Note: the PDK is modified. The flow below ran on IHP SG13G2 with a modified .lib file, in which the cells' delays, pin capacitances and power were randomly rescaled. The results are therefore not those of the original IHP SG13G2. The other PDK files (.lef, .gds, wire RC) are unchanged.

[config.mk]
export PLATFORM = ihp-sg13g2
export DESIGN_NAME = bit_serial_alu
export DESIGN_NICKNAME = d
export VERILOG_FILES = /design/src/rtl/bit_serial_alu.sv
export SDC_FILE = /design/constraint.sdc
export NUM_CORES = 1
export LEC_CHECK = 0
export BUFFER_PORTS_ARGS = -buffer_cell sg13g2_buf_2
export CELL_PAD_IN_SITES_DETAIL_PLACEMENT = 1
export CELL_PAD_IN_SITES_GLOBAL_PLACEMENT = 2
export CORE_AREA = 22 22 183 186
export DETAILED_ROUTE_END_ITERATION = 8
export DIE_AREA = 0 0 205 208
export LIB_FILES = /design/modified/sg13g2_stdcell_typ_1p20V_25C.lib
export PLACE_DENSITY_LB_ADDON = 0.1
export SLEW_MARGIN = 25
export SYNTH_ARGS = -nofsm -noshare
export SYNTH_HDL_FRONTEND = slang
export SYNTH_SLANG_ARGS = --single-unit
[constraint.sdc]
create_clock -name clk_i -period 3.05 [get_ports clk_i]
set_input_delay 0.1525 -clock clk_i [delete_from_list [all_inputs] [get_ports clk_i]]
set_output_delay 0.1525 -clock clk_i [all_outputs]
set_load 0.02 [all_outputs]
[src/rtl/bit_serial_alu.sv]
// bit_serial_alu: one-bit-per-clock ALU with a single full-adder slice and carry flop
module bit_serial_alu #(
    parameter int WIDTH = 32
) (
    input  logic             clk_i,
    input  logic             reset_i,
    input  logic             start_i,
    input  logic [2:0]       op_i,
    input  logic [WIDTH-1:0] a_i,
    input  logic [WIDTH-1:0] b_i,
    output logic             busy_o,
    output logic             done_o,
    output logic [WIDTH-1:0] result_o,
    output logic             carryout_o,
    output logic             overflow_o,
    output logic             zero_o
);
    localparam int CW = (WIDTH > 1) ? $clog2(WIDTH) : 1;
    typedef enum logic [1:0] {IDLE, RUN, DONE} state_t;
    state_t           state_q;
    logic [WIDTH-1:0] a_q, b_q, result_q;
    logic [2:0]       op_q;
    logic [CW-1:0]    cnt_q;
    logic             carry_q, cmsb_q, busy_q, done_q, carryout_q, overflow_q, zero_q;
    logic             a_bit, b_bit, b_eff, sum_bit, cout_bit, res_bit, arith, last;
    // Slice datapath: one full-adder bit (B inverted for SUB) or one logic-op bit
    always_comb begin
        a_bit    = a_q[cnt_q];
        b_bit    = b_q[cnt_q];
        b_eff    = b_bit ^ (op_q == 3'b001);
        sum_bit  = a_bit ^ b_eff ^ carry_q;
        cout_bit = (a_bit & b_eff) | (a_bit & carry_q) | (b_eff & carry_q);
        arith    = (op_q[2:1] == 2'b00);
        last     = (cnt_q == CW'(WIDTH - 1));
        res_bit  = arith             ? sum_bit :
                   op_q == 3'b100    ? (a_bit & b_bit) :
                   op_q == 3'b101    ? (a_bit | b_bit) :
                   op_q == 3'b110    ? (a_bit ^ b_bit) :
                   op_q == 3'b111    ? ~(a_bit | b_bit) :
                   op_q == 3'b010    ? ~(a_bit & b_bit) : 1'b0;
    end
    // Control FSM; busy/done trail the state by one cycle so the done pulse is the last busy cycle
    always_ff @(posedge clk_i or posedge reset_i) begin
        if (reset_i) begin
            state_q    <= IDLE;
            a_q        <= '0;
            b_q        <= '0;
            op_q       <= '0;
            cnt_q      <= '0;
            carry_q    <= 1'b0;
            cmsb_q     <= 1'b0;
            busy_q     <= 1'b0;
            done_q     <= 1'b0;
            result_q   <= '0;
            carryout_q <= 1'b0;
            overflow_q <= 1'b0;
            zero_q     <= 1'b1;
        end else begin
            done_q <= 1'b0;
            case (state_q)
                IDLE: begin
                    if (busy_q) begin
                        busy_q <= 1'b0;
                    end else if (start_i) begin
                        state_q <= RUN;
                        busy_q  <= 1'b1;
                        a_q     <= a_i;
                        b_q     <= b_i;
                        op_q    <= op_i;
                        cnt_q   <= '0;
                        carry_q <= (op_i == 3'b001);
                    end
                end
                RUN: begin
                    result_q[cnt_q] <= res_bit;
                    if (arith) carry_q <= cout_bit;
                    if (last) begin
                        cmsb_q  <= carry_q;
                        state_q <= DONE;
                    end else begin
                        cnt_q <= cnt_q + 1'b1;
                    end
                end
                DONE: begin
                    state_q    <= IDLE;
                    done_q     <= 1'b1;
                    carryout_q <= arith & carry_q;
                    overflow_q <= arith & (cmsb_q ^ carry_q);
                    zero_q     <= ~|result_q;
                end
                default: state_q <= IDLE;
            endcase
        end
    end
    assign busy_o     = busy_q;
    assign done_o     = done_q;
    assign result_o   = result_q;
    assign carryout_o = carryout_q;
    assign overflow_o = overflow_q;
    assign zero_o     = zero_q;
endmodule

[ihp-sg13g2_excerpts/config.mk]
# From ihp-sg13g2/config.mk (excerpt)
# The design's config.mk overrides what is set with ?=.
export DONT_USE_CELLS += \
sg13g2_lgcp_1 \
sg13g2_sighold \
sg13g2_slgcp_1 \
sg13g2_dfrbp_2
export CORE_MARGIN ?= 17.5
export PLACE_DENSITY ?= 0.65
export MIN_ROUTING_LAYER    ?= Metal2
export MAX_ROUTING_LAYER    ?= Metal5
[ihp-sg13g2_excerpts/tech.lef]
# From ihp-sg13g2/lef/sg13g2_tech.lef (excerpt)
LAYER Metal2
  TYPE ROUTING ;
  DIRECTION VERTICAL ;
  PITCH 0.48 ;
  WIDTH 0.20 ;
END Metal2
LAYER Metal3
  TYPE ROUTING ;
  DIRECTION HORIZONTAL ;
  PITCH 0.42 ;
  WIDTH 0.20 ;
END Metal3
LAYER Metal4
  TYPE ROUTING ;
  DIRECTION VERTICAL ;
  PITCH 0.48 ;
  WIDTH 0.20 ;
END Metal4
LAYER Metal5
  TYPE ROUTING ;
  DIRECTION HORIZONTAL ;
  PITCH 0.42 ;
  WIDTH 0.20 ;
END Metal5
# From ihp-sg13g2/lef/sg13g2_stdcell.lef (excerpt)
SITE CoreSite
  CLASS CORE ;
  SIZE 0.48 BY 3.78 ;
END CoreSite
[ihp-sg13g2_excerpts/setRC.tcl]
# From ihp-sg13g2/setRC.tcl (excerpt)
# kohm/um and pF/um, for estimates until the routed wires are extracted.
set_layer_rc -layer Metal2 -resistance 2.53519E-03 -capacitance 1.69121E-04
set_layer_rc -layer Metal3 -resistance 1.54329E-03 -capacitance 1.82832E-04
set_layer_rc -layer Metal4 -resistance 6.31424E-04 -capacitance 1.66454E-04
set_layer_rc -layer Metal5 -resistance 6.84051E-04 -capacitance 8.57431E-05
set_wire_rc -signal -resistance 2.07259E-03 -capacitance 1.73072E-04
set_wire_rc -clock -resistance 2.48603E-03 -capacitance 1.44812E-04
[ihp-sg13g2_excerpts/modified/cells.lib]
/* modified .lib: these are not the original PDK's values */
/* Excerpt of the modified library that the flow read. Cells: for some kinds of gate, the type with
   the most instances after synthesis of the first run. It also covers part of the worst setup path
   after layout of the first run. Some of that path's arcs have their delay table, with only the
   index points near the path's slews and loads. Where several tables fit an arc's edges, the
   slowest sets its delay; tables that set no delay on this path are left out. The other tables are
   samples, cut to their first index points. Everything else is left out. */
/* /design/modified/sg13g2_stdcell_typ_1p20V_25C.lib (modified) */
library (sg13g2_stdcell_typ_1p20V_25C) {
  delay_model : table_lookup;
  capacitive_load_unit (1,pf);
  leakage_power_unit : "1pW";
  time_unit : "1ns";
  voltage_unit : "1V";
  nom_voltage : 1.2;
  power_lut_template (POWER_7x7ds1) {
    variable_1 : input_transition_time;
    variable_2 : total_output_net_capacitance;
  }
  lu_table_template (TIMING_DELAY_7x7ds1) {
    variable_1 : input_net_transition;
    variable_2 : total_output_net_capacitance;
  }
  power_lut_template (passive_POWER_7x1ds1) {
    variable_1 : input_transition_time;
  }
  cell (sg13g2_a21oi_1) {
    area : 9.072;
    cell_leakage_power : 264.442;
    pin (Y) {
      direction : "output";
      function : "!((A1*A2)+B1)";
      max_capacitance : 0.3;
      timing () {
        related_pin : "A2";
        timing_sense : negative_unate;
        timing_type : combinational;
        cell_fall (TIMING_DELAY_7x7ds1) {
          index_1 ("0.174, 0.3294");
          index_2 ("0.001, 0.0234, 0.039");
          values ( \
            "0.116149, 0.264062, 0.349329", \
            "0.149588, 0.331796, 0.426968" \
          );
        }
      }
    }
    pin (A1) {
      direction : "input";
      capacitance : 0.00364684;
    }
    pin (A2) {
      direction : "input";
      capacitance : 0.00368988;
    }
    pin (B1) {
      direction : "input";
      capacitance : 0.00348273;
    }
  }
  cell (sg13g2_and2_1) {
    area : 9.072;
    cell_leakage_power : 235.313;
    pin (X) {
      direction : "output";
      function : "(A*B)";
      max_capacitance : 0.3;
      timing () {
        related_pin : "A";
        timing_sense : positive_unate;
        timing_type : combinational;
        cell_rise (TIMING_DELAY_7x7ds1) {
          index_1 ("0.0186, 0.0966");
          index_2 ("0.001, 0.0234");
          values ( \
            "0.0656345, 0.133731", \
            "0.0975023, 0.166563" \
          );
        }
      }
    }
    pin (A) {
      direction : "input";
      capacitance : 0.00231373;
    }
    pin (B) {
      direction : "input";
      capacitance : 0.00230787;
    }
  }
  cell (sg13g2_buf_1) {
    area : 7.2576;
    cell_leakage_power : 195.261;
    pin (X) {
      direction : "output";
      function : "A";
      max_capacitance : 0.3;
      timing () {
        related_pin : "A";
        timing_sense : positive_unate;
        timing_type : combinational;
        cell_rise (TIMING_DELAY_7x7ds1) {
          index_1 ("0.174, 0.3294, 0.6408");
          index_2 ("0.001, 0.0234, 0.039");
          values ( \
            "0.0944471, 0.155409, 0.195052", \
            "0.120946, 0.184461, 0.224029", \
            "0.156571, 0.226597, 0.265826" \
          );
        }
      }
    }
    pin (A) {
      direction : "input";
      capacitance : 0.00226339;
    }
  }
  cell (sg13g2_dfrbpq_1) {
    area : 48.9888;
    cell_leakage_power : 663.671;
    pin (Q) {
      direction : "output";
      function : "IQ";
      max_capacitance : 0.3;
      timing () {
        related_pin : "CLK";
        timing_sense : non_unate;
        timing_type : rising_edge;
        cell_rise (TIMING_DELAY_7x7ds1) {
          index_1 ("0.0186, 0.0966");
          index_2 ("0.0234, 0.039, 0.0648");
          values ( \
            "0.268083, 0.320495, 0.407458", \
            "0.314239, 0.366792, 0.453322" \
          );
        }
      }
    }
    pin (CLK) {
      direction : "input";
      capacitance : 0.00249271;
      internal_power () {
        rise_power (passive_POWER_7x1ds1) {
          index_1 ("0.0186, 0.0966");
          values ( \
            "0.012041, 0.0116199" \
          );
        }
      }
    }
    pin (D) {
      direction : "input";
      capacitance : 0.00127766;
    }
    pin (RESET_B) {
      direction : "input";
      capacitance : 0.00457799;
    }
    ff (IQ,IQN) {
      clear : "RESET_B'";
      clocked_on : "CLK";
      next_state : "D";
    }
  }
  cell (sg13g2_inv_1) {
    area : 5.4432;
    cell_leakage_power : 177.039;
    pin (Y) {
      direction : "output";
      function : "!(A)";
      max_capacitance : 0.3;
      timing () {
        related_pin : "A";
        timing_sense : negative_unate;
        timing_type : combinational;
        cell_rise (TIMING_DELAY_7x7ds1) {
          index_1 ("0.0186, 0.0966");
          index_2 ("0.001, 0.0234");
          values ( \
            "0.0246776, 0.101876", \
            "0.0478001, 0.152855" \
          );
        }
      }
    }
    pin (A) {
      direction : "input";
      capacitance : 0.0025807;
    }
  }
  cell (sg13g2_mux2_1) {
    area : 18.144;
    cell_leakage_power : 638.018;
    pin (X) {
      direction : "output";
      function : "(!S*A0)+(S*A1)";
      max_capacitance : 0.3;
      timing () {
        related_pin : "A1";
        timing_sense : positive_unate;
        timing_type : combinational;
        cell_fall (TIMING_DELAY_7x7ds1) {
          index_1 ("0.0966, 0.174");
          index_2 ("0.001, 0.0234, 0.039");
          values ( \
            "0.0965063, 0.153328, 0.181612", \
            "0.114524, 0.17294, 0.20143" \
          );
        }
      }
      internal_power () {
        related_pin : "S";
        rise_power (POWER_7x7ds1) {
          index_1 ("0.0186, 0.0966, 0.174");
          index_2 ("0.001, 0.0234");
          values ( \
            "0.0103475, 0.0107814", \
            "0.0102434, 0.0106553", \
            "0.0102078, 0.010539" \
          );
        }
      }
    }
    pin (A0) {
      direction : "input";
      capacitance : 0.00308641;
    }
    pin (A1) {
      direction : "input";
      capacitance : 0.00320192;
    }
    pin (S) {
      direction : "input";
      capacitance : 0.00560584;
    }
  }
  cell (sg13g2_nand2b_1) {
    area : 9.072;
    cell_leakage_power : 198.072;
    pin (Y) {
      direction : "output";
      function : "!(!A_N*B)";
      max_capacitance : 0.3;
      timing () {
        related_pin : "B";
        timing_sense : negative_unate;
        timing_type : combinational;
        cell_rise (TIMING_DELAY_7x7ds1) {
          index_1 ("0.0186, 0.0966");
          index_2 ("0.001, 0.0234, 0.039");
          values ( \
            "0.019356, 0.0669605, 0.0990941", \
            "0.038731, 0.0990327, 0.131965" \
          );
        }
      }
    }
    pin (A_N) {
      direction : "input";
      capacitance : 0.00275788;
    }
    pin (B) {
      direction : "input";
      capacitance : 0.00372121;
    }
  }
  cell (sg13g2_nor2_1) {
    area : 7.2576;
    cell_leakage_power : 151.75;
    pin (Y) {
      direction : "output";
      function : "!(A+B)";
      max_capacitance : 0.3;
      timing () {
        related_pin : "A";
        timing_sense : negative_unate;
        timing_type : combinational;
        cell_rise (TIMING_DELAY_7x7ds1) {
          index_1 ("0.0186, 0.0966, 0.174");
          index_2 ("0.001, 0.0234, 0.039");
          values ( \
            "0.0276856, 0.114125, 0.173379", \
            "0.043303, 0.134666, 0.19412", \
            "0.0517889, 0.152589, 0.212801" \
          );
        }
      }
      internal_power () {
        related_pin : "B";
        rise_power (POWER_7x7ds1) {
          index_1 ("0.0186, 0.0966");
          index_2 ("0.001, 0.0234");
          values ( \
            "0.00304878, 0.00361903", \
            "0.00293493, 0.00327331" \
          );
        }
      }
    }
    pin (A) {
      direction : "input";
      capacitance : 0.00325353;
    }
    pin (B) {
      direction : "input";
      capacitance : 0.00312339;
    }
  }
  cell (sg13g2_o21ai_1) {
    area : 9.072;
    cell_leakage_power : 243.149;
    pin (Y) {
      direction : "output";
      function : "!((A1+A2)*B1)";
      max_capacitance : 0.3;
      timing () {
        related_pin : "B1";
        timing_sense : negative_unate;
        timing_type : combinational;
        when : "(!A1 * A2)";
        cell_fall (TIMING_DELAY_7x7ds1) {
          index_1 ("0.0186, 0.0966");
          index_2 ("0.001, 0.0234");
          values ( \
            "0.038471, 0.15803", \
            "0.0646616, 0.20778" \
          );
        }
      }
    }
    pin (A1) {
      direction : "input";
      capacitance : 0.00360756;
    }
    pin (A2) {
      direction : "input";
      capacitance : 0.00357444;
    }
    pin (B1) {
      direction : "input";
      capacitance : 0.0034343;
    }
  }
  cell (sg13g2_or3_1) {
    area : 12.7008;
    cell_leakage_power : 240.188;
    pin (X) {
      direction : "output";
      function : "(A+B+C)";
      max_capacitance : 0.3;
      timing () {
        related_pin : "B";
        timing_sense : positive_unate;
        timing_type : combinational;
        cell_fall (TIMING_DELAY_7x7ds1) {
          index_1 ("0.0186, 0.0966, 0.174");
          index_2 ("0.0234, 0.039");
          values ( \
            "0.188877, 0.224068", \
            "0.21532, 0.25089", \
            "0.236226, 0.27203" \
          );
        }
      }
    }
    pin (A) {
      direction : "input";
      capacitance : 0.00212727;
    }
    pin (B) {
      direction : "input";
      capacitance : 0.00207266;
    }
    pin (C) {
      direction : "input";
      capacitance : 0.00197053;
    }
  }
  cell (sg13g2_xor2_1) {
    area : 14.5152;
    cell_leakage_power : 293.859;
    pin (X) {
      direction : "output";
      function : "(A^B)";
      max_capacitance : 0.3;
      timing () {
        related_pin : "A";
        timing_sense : non_unate;
        timing_type : combinational;
        cell_rise (TIMING_DELAY_7x7ds1) {
          index_1 ("0.0186, 0.0966");
          index_2 ("0.001, 0.0234, 0.039");
          values ( \
            "0.0416956, 0.135374, 0.199533", \
            "0.0620111, 0.158875, 0.223243" \
          );
        }
      }
    }
    pin (A) {
      direction : "input";
      capacitance : 0.00580272;
    }
    pin (B) {
      direction : "input";
      capacitance : 0.00518697;
    }
  }
}
The following results are with the modified .lib, not the original.
* Cells and area after synthesis of the first run, for the excerpt's cell types
Cells by type:
- mux2_1 | count 118, area of all instances 2141.0 µm²
- dfrbpq_1 | count 113, area of all instances 5535.7 µm²
- nor2_1 | count 36, area of all instances 261.3 µm²
- buf_1 | count 19, area of all instances 137.9 µm²
- nand2b_1 | count 17, area of all instances 154.2 µm²
- a21oi_1 | count 15, area of all instances 136.1 µm²
- o21ai_1 | count 12, area of all instances 108.9 µm²
- inv_1 | count 8, area of all instances 43.5 µm²
- and2_1 | count 6, area of all instances 54.4 µm²
- xor2_1 | count 2, area of all instances 29.0 µm²
- or3_1 | count 1, area of all instances 12.7 µm²
- types not in the excerpt (20) | count 107, area of all instances 1523.9 µm²
- total | count 454, area of all instances 10138.7 µm²

* Worst setup path after layout of the first run, arc by arc
Loads are pin plus wire capacitance. Wire resistance can move a delay away from a plain table lookup.
Launch: path type register to register, launch clock arrival 0.3253 ns
Arc by arc:
- dfrbpq_1 | arc CLK to Q, edge in and out rise to rise, wire delay to the input 0.0000 ns, input transition 0.0190 ns, load 0.0494 pF, cell delay 0.3553 ns, arrival at the output 0.6806 ns
- buf_1 | arc A to X, edge in and out rise to rise, wire delay to the input 0.0007 ns, input transition 0.2476 ns, load 0.0376 pF, cell delay 0.2048 ns, arrival at the output 0.8860 ns
- mux2_1 | arc S to X, edge in and out rise to fall, wire delay to the input 0.0005 ns, input transition 0.1448 ns, load 0.0059 pF, cell delay 0.1496 ns, arrival at the output 1.0362 ns
- nand2b_1 | arc B to Y, edge in and out fall to rise, wire delay to the input 0.0000 ns, input transition 0.0319 ns, load 0.0040 pF, cell delay 0.0294 ns, arrival at the output 1.0656 ns
- o21ai_1 | arc B1 to Y, edge in and out rise to fall, wire delay to the input 0.0000 ns, input transition 0.0241 ns, load 0.0066 pF, cell delay 0.0706 ns, arrival at the output 1.1362 ns
- a221oi_1 | arc B1 to Y, edge in and out fall to rise, wire delay to the input 0.0001 ns, input transition 0.0780 ns, load 0.0287 pF, cell delay 0.4638 ns, arrival at the output 1.6001 ns
- a22oi_1 | arc A2 to Y, edge in and out rise to fall, wire delay to the input 0.0005 ns, input transition 0.5194 ns, load 0.0154 pF, cell delay 0.3302 ns, arrival at the output 1.9308 ns
- a221oi_1 | arc B1 to Y, edge in and out fall to rise, wire delay to the input 0.0002 ns, input transition 0.2217 ns, load 0.0048 pF, cell delay 0.2382 ns, arrival at the output 2.1692 ns
- a21oi_1 | arc A2 to Y, edge in and out rise to fall, wire delay to the input 0.0000 ns, input transition 0.1768 ns, load 0.0034 pF, cell delay 0.1330 ns, arrival at the output 2.3022 ns
- or3_1 | arc B to X, edge in and out fall to fall, wire delay to the input 0.0000 ns, input transition 0.0840 ns, load 0.0308 pF, cell delay 0.2277 ns, arrival at the output 2.5299 ns
- buf_1 | arc A to X, edge in and out fall to fall, wire delay to the input 0.0004 ns, input transition 0.1063 ns, load 0.0299 pF, cell delay 0.1448 ns, arrival at the output 2.6751 ns
- buf_1 | arc A to X, edge in and out fall to fall, wire delay to the input 0.0004 ns, input transition 0.0898 ns, load 0.0353 pF, cell delay 0.1506 ns, arrival at the output 2.8260 ns
- mux2_1 | arc A1 to X, edge in and out fall to fall, wire delay to the input 0.0006 ns, input transition 0.1046 ns, load 0.0049 pF, cell delay 0.1082 ns, arrival at the output 2.9348 ns
End of the path: arrival 2.9348 ns, data required time 3.2378 ns, path slack 0.3029 ns

The following results are with the modified .lib, not the original.
==> results of run 1 <==
==> area by class of cell <==
| class | instances | area [sq um] |
|---|---|---|
| inverter | 9 | 54.43 |
| fill | 1588 | 12450 |
| multi-input combinational | 297 | 3990 |
| clock buffer | 64 | 1640 |
| timing repair buffer | 229 | 2469 |
| sequential | 113 | 5536 |
==> through the flow <==
step / util (%) / area (sq um) / std cells / hold WS, ns / setup slack [ns]
floorplan: - / 10140 / 454 / 0.2664 / 0.4784
global placement: 41.74 / 10910 / 575 / 0.3239 / 0.3713
detailed placement: 41.74 / 10910 / 575 / 0.3250 / 0.2351
CTS: 52.20 / 13640 / 706 / 0.2296 / 0.2201
global route: 52.38 / 13690 / 712 / 0.2720 / 0.06697
finish: 52.38 / 13690 / 712 / 0.2373 / 0.3029
==> flip-flops by register name, summed over array words and instances (netlist names) <==
register,count
state_q,2
zero_o,1
cnt_q,5
cmsb_q,1
b_q,32
overflow_o,1
done_o,1
carryout_o,1
op_q,3
carry_q,1
a_q,32
result_o,32
busy_o,1
==> final timing paths <==
check / start / end / slack (ns) / cells past startpoint
worst min register to register: b_q[8]$_DFFE_PP0P_ / b_q[8]$_DFFE_PP0P_ / 0.33 / 1
worst min-delay path: start_i / state_q[0]$_DFFE_PP0P_ / 0.24 / 5
worst max register to register: cnt_q[1]$_DFFE_PP0P_ / result_o[7]$_DFFE_PP0P_ / 0.30 / 12
worst max-delay path: cnt_q[1]$_DFFE_PP0P_ / result_o[7]$_DFFE_PP0P_ / 0.30 / 12
min in group asynchronous: reset_i / a_q[13]$_DFFE_PP0P_ / 0.26 / 2
max in group asynchronous: reset_i / result_o[29]$_DFFE_PP0P_ / 2.15 / 5
==> synth_stat cells <==
| cell type | number |
|---|---|
| nand2_1 | 14 |
| buf_4 | 4 |
| or2_1 | 1 |
| buf_2 | 2 |
| inv_1 | 8 |
| nor2_1 | 36 |
| and2_1 | 6 |
| nor2b_1 | 11 |
| nor3_1 | 2 |
| nand4_1 | 9 |
| a22oi_1 | 4 |
| o21ai_1 | 12 |
| dfrbpq_1 | 113 |
| and4_1 | 1 |
| buf_16 | 5 |
| nor3_2 | 1 |
| or3_1 | 1 |
| xor2_1 | 2 |
| nand3b_1 | 8 |
| inv_4 | 1 |
| buf_8 | 5 |
| mux4_1 | 6 |
| nand2b_1 | 17 |
| buf_1 | 19 |
| a221oi_1 | 4 |
| nor4_1 | 10 |
| mux2_1 | 118 |
| and3_1 | 2 |
| a21oi_1 | 15 |
| a21o_1 | 4 |
| nand3_1 | 13 |
==> power groups by stage <==
stage                     clock, mW  sequential (mW)  combinational, mW
after global routing           2.00             3.60               2.54
after global placement            0             3.55               2.21
after detailed placement          0             3.55               2.25
final                          1.89             3.52               2.32
after CTS                      1.91             3.54               2.31
after floorplan                   0             3.49               2.10
==> cells by family after synthesis <==
logic type / Yosys count / share of synthesized area, %
compound gates: 39 / 3.918
mux: 124 / 23.37
xor+xnor: 2 / 0.2863
simple gates: 132 / 11.78
flops: 113 / 54.60
buf+inv: 44 / 6.049
==> repair_timing <==
action,in CTS,in global routing
hold endpoints to repair,67,0
gates resized for setup,0,0
setup buffers,0,6
hold buffers,67,0
setup endpoints to repair,0,8
==> per-layer routing <==
layer / up-vias / track usage (%) / routed length, um
Metal1: 2223 / - / -
Metal2: 1930 / 18.46 / 12480
Metal3: 57 / 11.54 / 9886
Metal4: 4 / 0.04236 / 250
Metal5: - / 0 / 12
==> worst reg2reg max path: cells and delay by family, from the launching register on <==
kind,cells,stage delay (ns)
compound gates,5,1.23
buf+inv,3,0.51
flops,1,0.36
mux,2,0.26
simple gates,2,0.26
==> flow_summary_export.csv, run 1 <==
group,metric,value,unit
synthesis,synth_cell_types,31,
drt,drc_marker_count_from_the_first_detailed_route_iteration,183,
global_route,antenna_violations_before_repair,0,
sta,hold_viol,0,
clocking,clock_sink_count,113,
sta,tightest_slew,0.5194,ns
clocking,number_of_buffers_on_the_longest_clock_path,3,
power,power_report.internal_total,5.688,mW
die,floorplan.die_area,42640,sq um
sta,clock_skew,0.004506,ns
synthesis,synth_nets,524,
layout,area_growth_syn_to_layout,35.02,%
layout,most_common_cell_after_layout_fill_and_taps_aside,"buf_2",
setup_path,crit_fanout,8,
die,rows,43,
sta,slew_violations,0,
placed_design,dp_hpwl,16.86,mm
power,p_sw_share,26.40,%
sta,setup_total_negative_slack,0,ns
setup_path,max_stage_delay_cell_worst_path,"a221oi_1",
power,power.density,564.6,nW/um^2
layout,antenna_cells_inserted,0,
drt,detail_route_antenna_nets,0,
run_status,outcome,"finished, violations left",
sta,period_needed,2.747,ns
clocking,ctsRootBufferMaster,"buf_8",
placed_design,placement.io_buffers,106,
setup_path,data_required_time_of_the_critical_path,3.24,ns
sta,rsz0062_at_grt,"false",
synthesis,synth_warn,1,
global_route,grt_start_max_net_pins,17,
layout,final_nets,769,
setup_path,start_kind,"flip-flop",
synthesis,synth_largest_type_area_fraction,54.60,%
clocking,clk-insertion-delay-late,0.33,ns
drt,vias,4214,
global_route,grtUsageTotal,7.299,%
power,p_sw,2.041,mW
synthesis,top_cells_by_area_in_the_synthesized_netlist,"dfrbpq_1, mux2_1, nor2_1",
layout,layout-drive-gt1-share,24.72,%
power,report.power.total,7.730,mW
setup_path,kind_of_cell_adding_the_most_delay_to_the_critical_path,"compound AO/OA/AOI/OAI gates",
die,start_util,38.79,%
synthesis,syn_inst,454,
clocking,h-tree-depth,5,
setup_path,crit_path_cell_trace,"buf_1, mux2_1, nand2b_1, o21ai_1, a221oi_1, a22oi_1, a221oi_1, a21oi_1, or3_1, buf_1, buf_1, mux2_1",
die,core-area,26140,sq um
clocking,clock_tree_from_tritoncts,"built",
drt,routed_wire_length_per_instance,31.78,um
synthesis,synth_area_per_cell,22.33,sq um
die,ios,107,
sta,drv_fanout,1,
setup_path,worst-endpoint-arrival,2.93,ns
setup_path,worstSetupEndpointType,"flip-flop",
global_route,grt_pass1_wl,34.67,mm
synthesis,yosys_register_bits,113,
setup_path,worstPathBufferInverterCount,3,
drt,drt-vias-per-instance,5.919,
sta,max-slew-margin-rel,79.29,%
power,pwr-share-comb,30.0,%
global_route,grt_total_ovfl,0,
setup_path,critical_path.most_common_cell,"buf_1",
drt,remaining_drc_errors,0,
die,tap_count,0,
setup_path,worst_path_largest_cell_delay,0.46,ns
layout,most-common-layout-cells,"buf_2, mux2_1, dfrbpq_1",
run_status,violations,"max-fanout violations",
flow_run,drv_cap,0,
synthesis,synth_top_cell_by_area,"dfrbpq_1",
sta,setup_viol,0,
clocking,tritoncts_buffers,49,
sta,period_share,90.07,%
power,p_leak,1355,nW
synthesis,mappedNetlistArea,10140,sq um
global_route,grt_pass1_vias,4790,
setup_path,criticalPathCategory,"flip-flop to flip-flop",
synthesis,synth.yosys.seq_area_share,54.60,%
drt,wirelength,22.63,mm
power,peakVddDrop,0.005501,V
die,die_w,205,um
die,die_h,208,um
clocking,clk_pin_slew,0.02,ns
power,seq_power_share,45.6,%
sta,max_freq,0.3640,GHz
drt,first_pass_iters,4,
power,clock_power_share,24.4,%
placed_design,gpl.final_weighted_congestion,0.5481,
worst_hold_path,hp-class,"input pin to flip-flop",
Power figures use the tool's default switching activity.
==> run 2, diff against run 1 <==
- CELL_PAD_IN_SITES_DETAIL_PLACEMENT: 1 -> unset
- CELL_PAD_IN_SITES_GLOBAL_PLACEMENT: 2 -> unset
- CORE_AREA: 22 22 183 186 -> 22 22 166 169
- DIE_AREA: 0 0 205 208 -> 0 0 188 191
- PLACE_DENSITY: unset -> 0.73
- PLACE_DENSITY_LB_ADDON: 0.1 -> unset
The following results are with the modified .lib, not the original.
==> run 2 against run 1 <==
The flow still finishes with violations (max-fanout violations). Sequential power about the same. Core utilization is 14 points higher. Via count grew 1.4%. Sequential cell count unchanged. Clock power is essentially flat. Register-to-register slack worse by 0.04 ns. Non-clock buffer count decreased by 2. Critical endpoint is now result_o[6]$_DFFE_PP0P_. Largest power group unchanged.
==> flow_summary_export.csv, run 2 (synthesized netlist as in run 1, its figures left out) <==
group,metric,value,unit
layout,final_area,13670,sq um
clocking,h-tree-depth,5,
setup_path,start_kind,"flip-flop",
power,peakVddDrop,0.005423,V
die,die_h,191,um
layout,regArea,5536,sq um
sta,max_freq,0.3593,GHz
die,floorplan.die_area,35910,sq um
power,p_sw_share,26.08,%
sta,tightest_slew,0.4744,ns
global_route,antenna_violations_before_repair,0,
layout,antenna_cells_inserted,0,
drt,routed-wl-metal3,9.635,mm
sta,drv_fanout,1,
setup_path,worst_path_largest_cell_delay,0.43,ns
global_route,grt_start_max_net_pins,17,
sta,clock_skew,0.01021,ns
drt,first_pass_iters,4,
setup_path,cp_num_cells,12,
sta,hold_viol,0,
layout,fillerInstances,903,
setup_path,max_stage_delay_cell_worst_path,"o21ai_1",
sta,setup_total_negative_slack,0,ns
setup_path,data_required_time_of_the_critical_path,3.24,ns
sta,slew_violations,0,
run_status,outcome,"finished, violations left",
placed_design,post_dp_cell_area,10940,sq um
drt,drc_marker_count_from_the_first_detailed_route_iteration,219,
die,rows,38,
worst_hold_path,hp-class,"input pin to flip-flop",
power,clock_power_share,24.6,%
drt,wirelength,20.96,mm
setup_path,criticalPathCategory,"flip-flop to flip-flop",
setup_path,kind_of_cell_adding_the_most_delay_to_the_critical_path,"compound AO/OA/AOI/OAI gates",
power,seq_power_share,45.8,%
clocking,clock_tree_from_tritoncts,"built",
global_route,grt_total_ovfl,0,
drt,routed_wire_length_per_instance,29.52,um
worst_hold_path,hold-path-cell-count,4,
flow_run,drv_cap,0,
drt,remaining_drc_errors,0,
layout,layout-drive-gt1-share,24.37,%
drt,wl_metal4,521,um
die,die_w,188,um
setup_path,worst-endpoint-arrival,2.97,ns
die,ios,107,
clocking,cts.repair.resized,0,
clocking,tritoncts_buffers,49,
sta,setup_viol,0,
global_route,grt_pass1_vias,4550,
power,power.density,561.9,nW/um^2
global_route,grtUsageTotal,7.928,%
setup_path,crit_fanout,8,
drt,drt-vias-per-instance,6.021,
run_status,violations,"max-fanout violations",
clocking,clk-insertion-delay-late,0.33,ns
sta,rsz0062_at_grt,"false",
setup_path,r2r_cells,12,
setup_path,worstPathBufferInverterCount,3,
layout,final_nets,767,
setup_path,crit_path_cell_trace,"buf_1, mux2_1, nand3b_1, nand4_1, o21ai_1, a22oi_1, a221oi_1, a21oi_1, or3_1, buf_1, buf_1, mux2_1",
drt,drt-metal2-wl,10.79,mm
placed_design,gpl.final_weighted_congestion,0.5484,
power,power_report.internal_total,5.677,mW
drt,vias,4275,
die,tap_count,0,
layout,multi_input_comb_area,3990,sq um
die,start_util,49.18,%
setup_path,worstSetupEndpointType,"flip-flop",
placed_design,placement.io_buffers,106,
setup_path,critical_path.most_common_cell,"buf_1",
layout,area_growth_syn_to_layout,34.82,%
sta,period_share,91.25,%
clocking,clock_sink_count,113,
placed_design,dp_hpwl,14.94,mm
power,p_leak,925.3,nW
layout,most_common_cell_after_layout_fill_and_taps_aside,"buf_2",
sta,period_needed,2.783,ns
power,p_sw,2.004,mW
clocking,ctsRootBufferMaster,"buf_8",
sta,max-slew-margin-rel,81.08,%
global_route,grt_pass1_wl,32.20,mm
die,core-area,20620,sq um
drt,detail_route_antenna_nets,0,
layout,most-common-layout-cells,"buf_2, mux2_1, dfrbpq_1",
power,pwr-share-comb,29.6,%
clocking,clk_pin_slew,0.02,ns
clocking,number_of_buffers_on_the_longest_clock_path,3,
==> run 2: changes by cell type in the layout (fill, tap and decap cells not counted), sizes merged <==
| cell | change |
|---|---|
| buf | -2 |
==> run 2: worst reg2reg max path: cells and delay by family, from the launching register on <==
kind            cells  stage delay [ns]
compound gates      4             1.10
flops               1             0.35
mux                 2             0.27
simple gates        3             0.37
buf+inv             3             0.56
==> run 2: metal layers <==
layer	up-vias	global-route usage, %	part of all wire, %
Metal2	1973	19.66	51
Metal4	4	0	2.5
Metal5	-	0	0.038
Metal3	81	12.87	46
Metal1	2217	-	-
==> run 2: final timing paths <==
| kind | start | to | slack [ns] |
|---|---|---|---|
| min reg2reg | b_q[28]$_DFFE_PP0P_ | b_q[28]$_DFFE_PP0P_ | 0.33 |
| min in group asynchronous | reset_i | result_o[7]$_DFFE_PP0P_ | 0.22 |
| max in group asynchronous | reset_i | b_q[22]$_DFFE_PP0P_ | 1.98 |
| max reg2reg | cnt_q[1]$_DFFE_PP0P_ | result_o[6]$_DFFE_PP0P_ | 0.27 |
| max | cnt_q[1]$_DFFE_PP0P_ | result_o[6]$_DFFE_PP0P_ | 0.27 |
| min | start_i | busy_o$_DFFE_PP0P_ | 0.11 |
==> run 2: area by class of cell <==
| type | count | share of cell area (%) |
|---|---|---|
| multi-input cells | 297 | 29.19 |
| inverters | 9 | 0.3982 |
| clock buffers | 64 | 12.00 |
| repair buffers | 227 | 17.92 |
| flip-flops and latches | 113 | 40.50 |
==> run 2: timing repair <==
item | CTS | global route
hold endpoints to repair | 62 | 5
setup buffers | 0 | 0
hold buffers | 62 | 5
==> run 2: power groups by stage <==
stage | sequential (mW) | clock (mW) | combinational (mW)
floorplan | 3.49 | 0 | 2.10
global placement | 3.52 | 0 | 2.15
detailed placement | 3.53 | 0 | 2.20
CTS | 3.52 | 1.91 | 2.26
global route | 3.58 | 1.99 | 2.44
finish | 3.52 | 1.89 | 2.27
==> run 2: metrics by stage <==
stage	util, %	power, mW	hold slack, ns	std cells	worst slack (ns)
6_report	66.31	7.681	0.1071	710	0.2670
3_3_place_gp	53.05	5.669	0.3231	579	0.4754
2_1_floorplan	-	5.591	0.2664	454	0.4784
3_5_place_dp	53.05	5.733	0.3238	579	0.3379
4_1_cts	65.91	7.688	0.00003814	705	0.2984
5_1_grt	66.31	8.011	0.09735	710	0.1235
==> run 3, diff against run 2 <==
- CORE_AREA: 22 22 166 169 -> 18 18 162 165
- DIE_AREA: 0 0 188 191 -> 0 0 180 183
The following results are with the modified .lib, not the original.
==> run 3 against run 2 <==
The flow still finishes with violations (max-fanout violations). First-iteration DRC count down 7.3%. Critical path depth did not move. Wire length decreased by 0.43%. Highest routed layer unchanged.
==> flow_summary_export.csv, run 3 (synthesized netlist as in run 1, its figures left out) <==
group,metric,value,unit
run_status,outcome,"finished, violations left",
run_status,violations,"max-fanout violations",
drt,wirelength,20.87,mm
sta,tightest_slew,0.4966,ns
sta,max_freq,0.3571,GHz
drt,drt-vias-per-instance,5.980,
placed_design,dp_slack,0.3167,ns
layout,regArea,5536,sq um
drt,detail_route_antenna_nets,0,
clocking,clock_tree_from_tritoncts,"built",
drt,routed_wire_length_per_instance,29.51,um
placed_design,placement.io_buffers,106,
setup_path,worstSetupEndpointType,"flip-flop",
global_route,grtUsageTotal,8.562,%
setup_path,max_stage_delay_cell_worst_path,"o21ai_1",
clocking,clk-insertion-delay-late,0.33,ns
layout,layout.core_utilization,66.16,%
sta,clock_skew,0.01159,ns
clocking,h-tree-depth,5,
layout,most-common-layout-cells,"buf_2, mux2_1, dfrbpq_1",
drt,remaining_drc_errors,0,
sta,layout_setup_ws,0.2493,ns
die,ios,107,
setup_path,worst_path_largest_cell_delay,0.41,ns
global_route,grt_total_ovfl,0,
setup_path,worstPathBufferInverterCount,3,
setup_path,critical_path.most_common_cell,"buf_1",
global_route,grt_start_max_net_pins,17,
clocking,clk_pin_slew,0.02,ns
placed_design,numPlacedInstances,577,
sta,hold_viol,0,
global_route,grt_pass1_wl,32.05,mm
die,floorplan.die_area,32940,sq um
placed_design,dp_hpwl,14.89,mm
layout,fin_cells,707,
clocking,ctsRootBufferMaster,"buf_8",
global_route,antenna_violations_before_repair,0,
setup_path,kind_of_cell_adding_the_most_delay_to_the_critical_path,"compound AO/OA/AOI/OAI gates",
layout,fillerInstances,877,
die,core-area,20620,sq um
power,p_leak,939.0,nW
drt,vias,4228,
layout,final_nets,764,
setup_path,data_required_time_of_the_critical_path,3.23,ns
power,power.density,562.4,nW/um^2
layout,layout-drive-gt1-share,24.47,%
sta,period_share,91.83,%
sta,setup_total_negative_slack,0,ns
die,die_w,180,um
sta,drv_fanout,1,
layout,antenna_cells_inserted,0,
sta,max-slew-margin-rel,80.19,%
setup_path,criticalPathCategory,"flip-flop to flip-flop",
clocking,tritoncts_buffers,49,
clocking,clock_sink_count,113,
sta,rsz0062_at_grt,"false",
setup_path,worst-endpoint-arrival,2.98,ns
placed_design,post_dp_cell_area,10920,sq um
power,report.power.total,7.671,mW
sta,period_needed,2.801,ns
setup_path,crit_fanout,8,
global_route,grt_pass1_vias,4444,
clocking,number_of_buffers_on_the_longest_clock_path,3,
layout,area_growth_syn_to_layout,34.52,%
die,start_util,49.18,%
worst_hold_path,hp-class,"input pin to flip-flop",
power,peakVddDrop,0.02620,V
setup_path,start_kind,"flip-flop",
die,tap_count,0,
layout,final_area,13640,sq um
sta,setup_viol,0,
placed_design,gpl.final_weighted_congestion,0.5173,
die,rows,38,
layout,multi_input_comb_area,3990,sq um
layout,most_common_cell_after_layout_fill_and_taps_aside,"buf_2",
flow_run,drv_cap,0,
die,die_h,183,um
setup_path,crit_path_cell_trace,"buf_1, mux2_1, nand2b_1, nand4_1, o21ai_1, a22oi_1, a221oi_1, a21oi_1, or3_1, buf_1, buf_1, mux2_1",
sta,hold_ws,0.03207,ns
sta,slew_violations,0,
drt,first_pass_iters,5,
drt,drc_marker_count_from_the_first_detailed_route_iteration,203,
-- run 3: metal layers --
layer | GRT usage, % | wire length, um
Metal4 | 0 | 569
Metal2 | 22.37 | 11260
Metal3 | 13.06 | 9023
Metal5 | 0 | 10
-- run 3: worst paths after layout --
check,end,cells after the start,startpoint,slack (ns)
worst max-delay path,result_o[16]$_DFFE_PP0P_,12,cnt_q[1]$_DFFE_PP0P_,0.25
worst min-delay path,b_q[25]$_DFFE_PP0P_,2,b_i[25],0.03
worst max register to register,result_o[16]$_DFFE_PP0P_,12,cnt_q[1]$_DFFE_PP0P_,0.25
worst min register to register,a_q[20]$_DFFE_PP0P_,1,a_q[20]$_DFFE_PP0P_,0.33
max in group asynchronous,a_q[30]$_DFFE_PP0P_,6,reset_i,1.91
min in group asynchronous,result_o[19]$_DFFE_PP0P_,3,reset_i,0.41
-- run 3: what timing repair did --
action	CTS	global route
hold buffers	66	0
hold endpoints to repair	66	0
resized for setup	0	0
setup buffers	0	0
-- run 3: cell type report --
| cell class | count | area share [%] |
|---|---|---|
| Inverter | 9 | 0.3991 |
| Multi-Input combinational cell | 297 | 29.25 |
| Timing Repair Buffer | 224 | 17.73 |
| Sequential cell | 113 | 40.59 |
| Clock buffer | 64 | 12.03 |
-- run 3: where the power goes --
group	internal (mW)	switching, mW
registers	3.19	0.332
logic	1.18	1.07
clock network	1.30	0.601
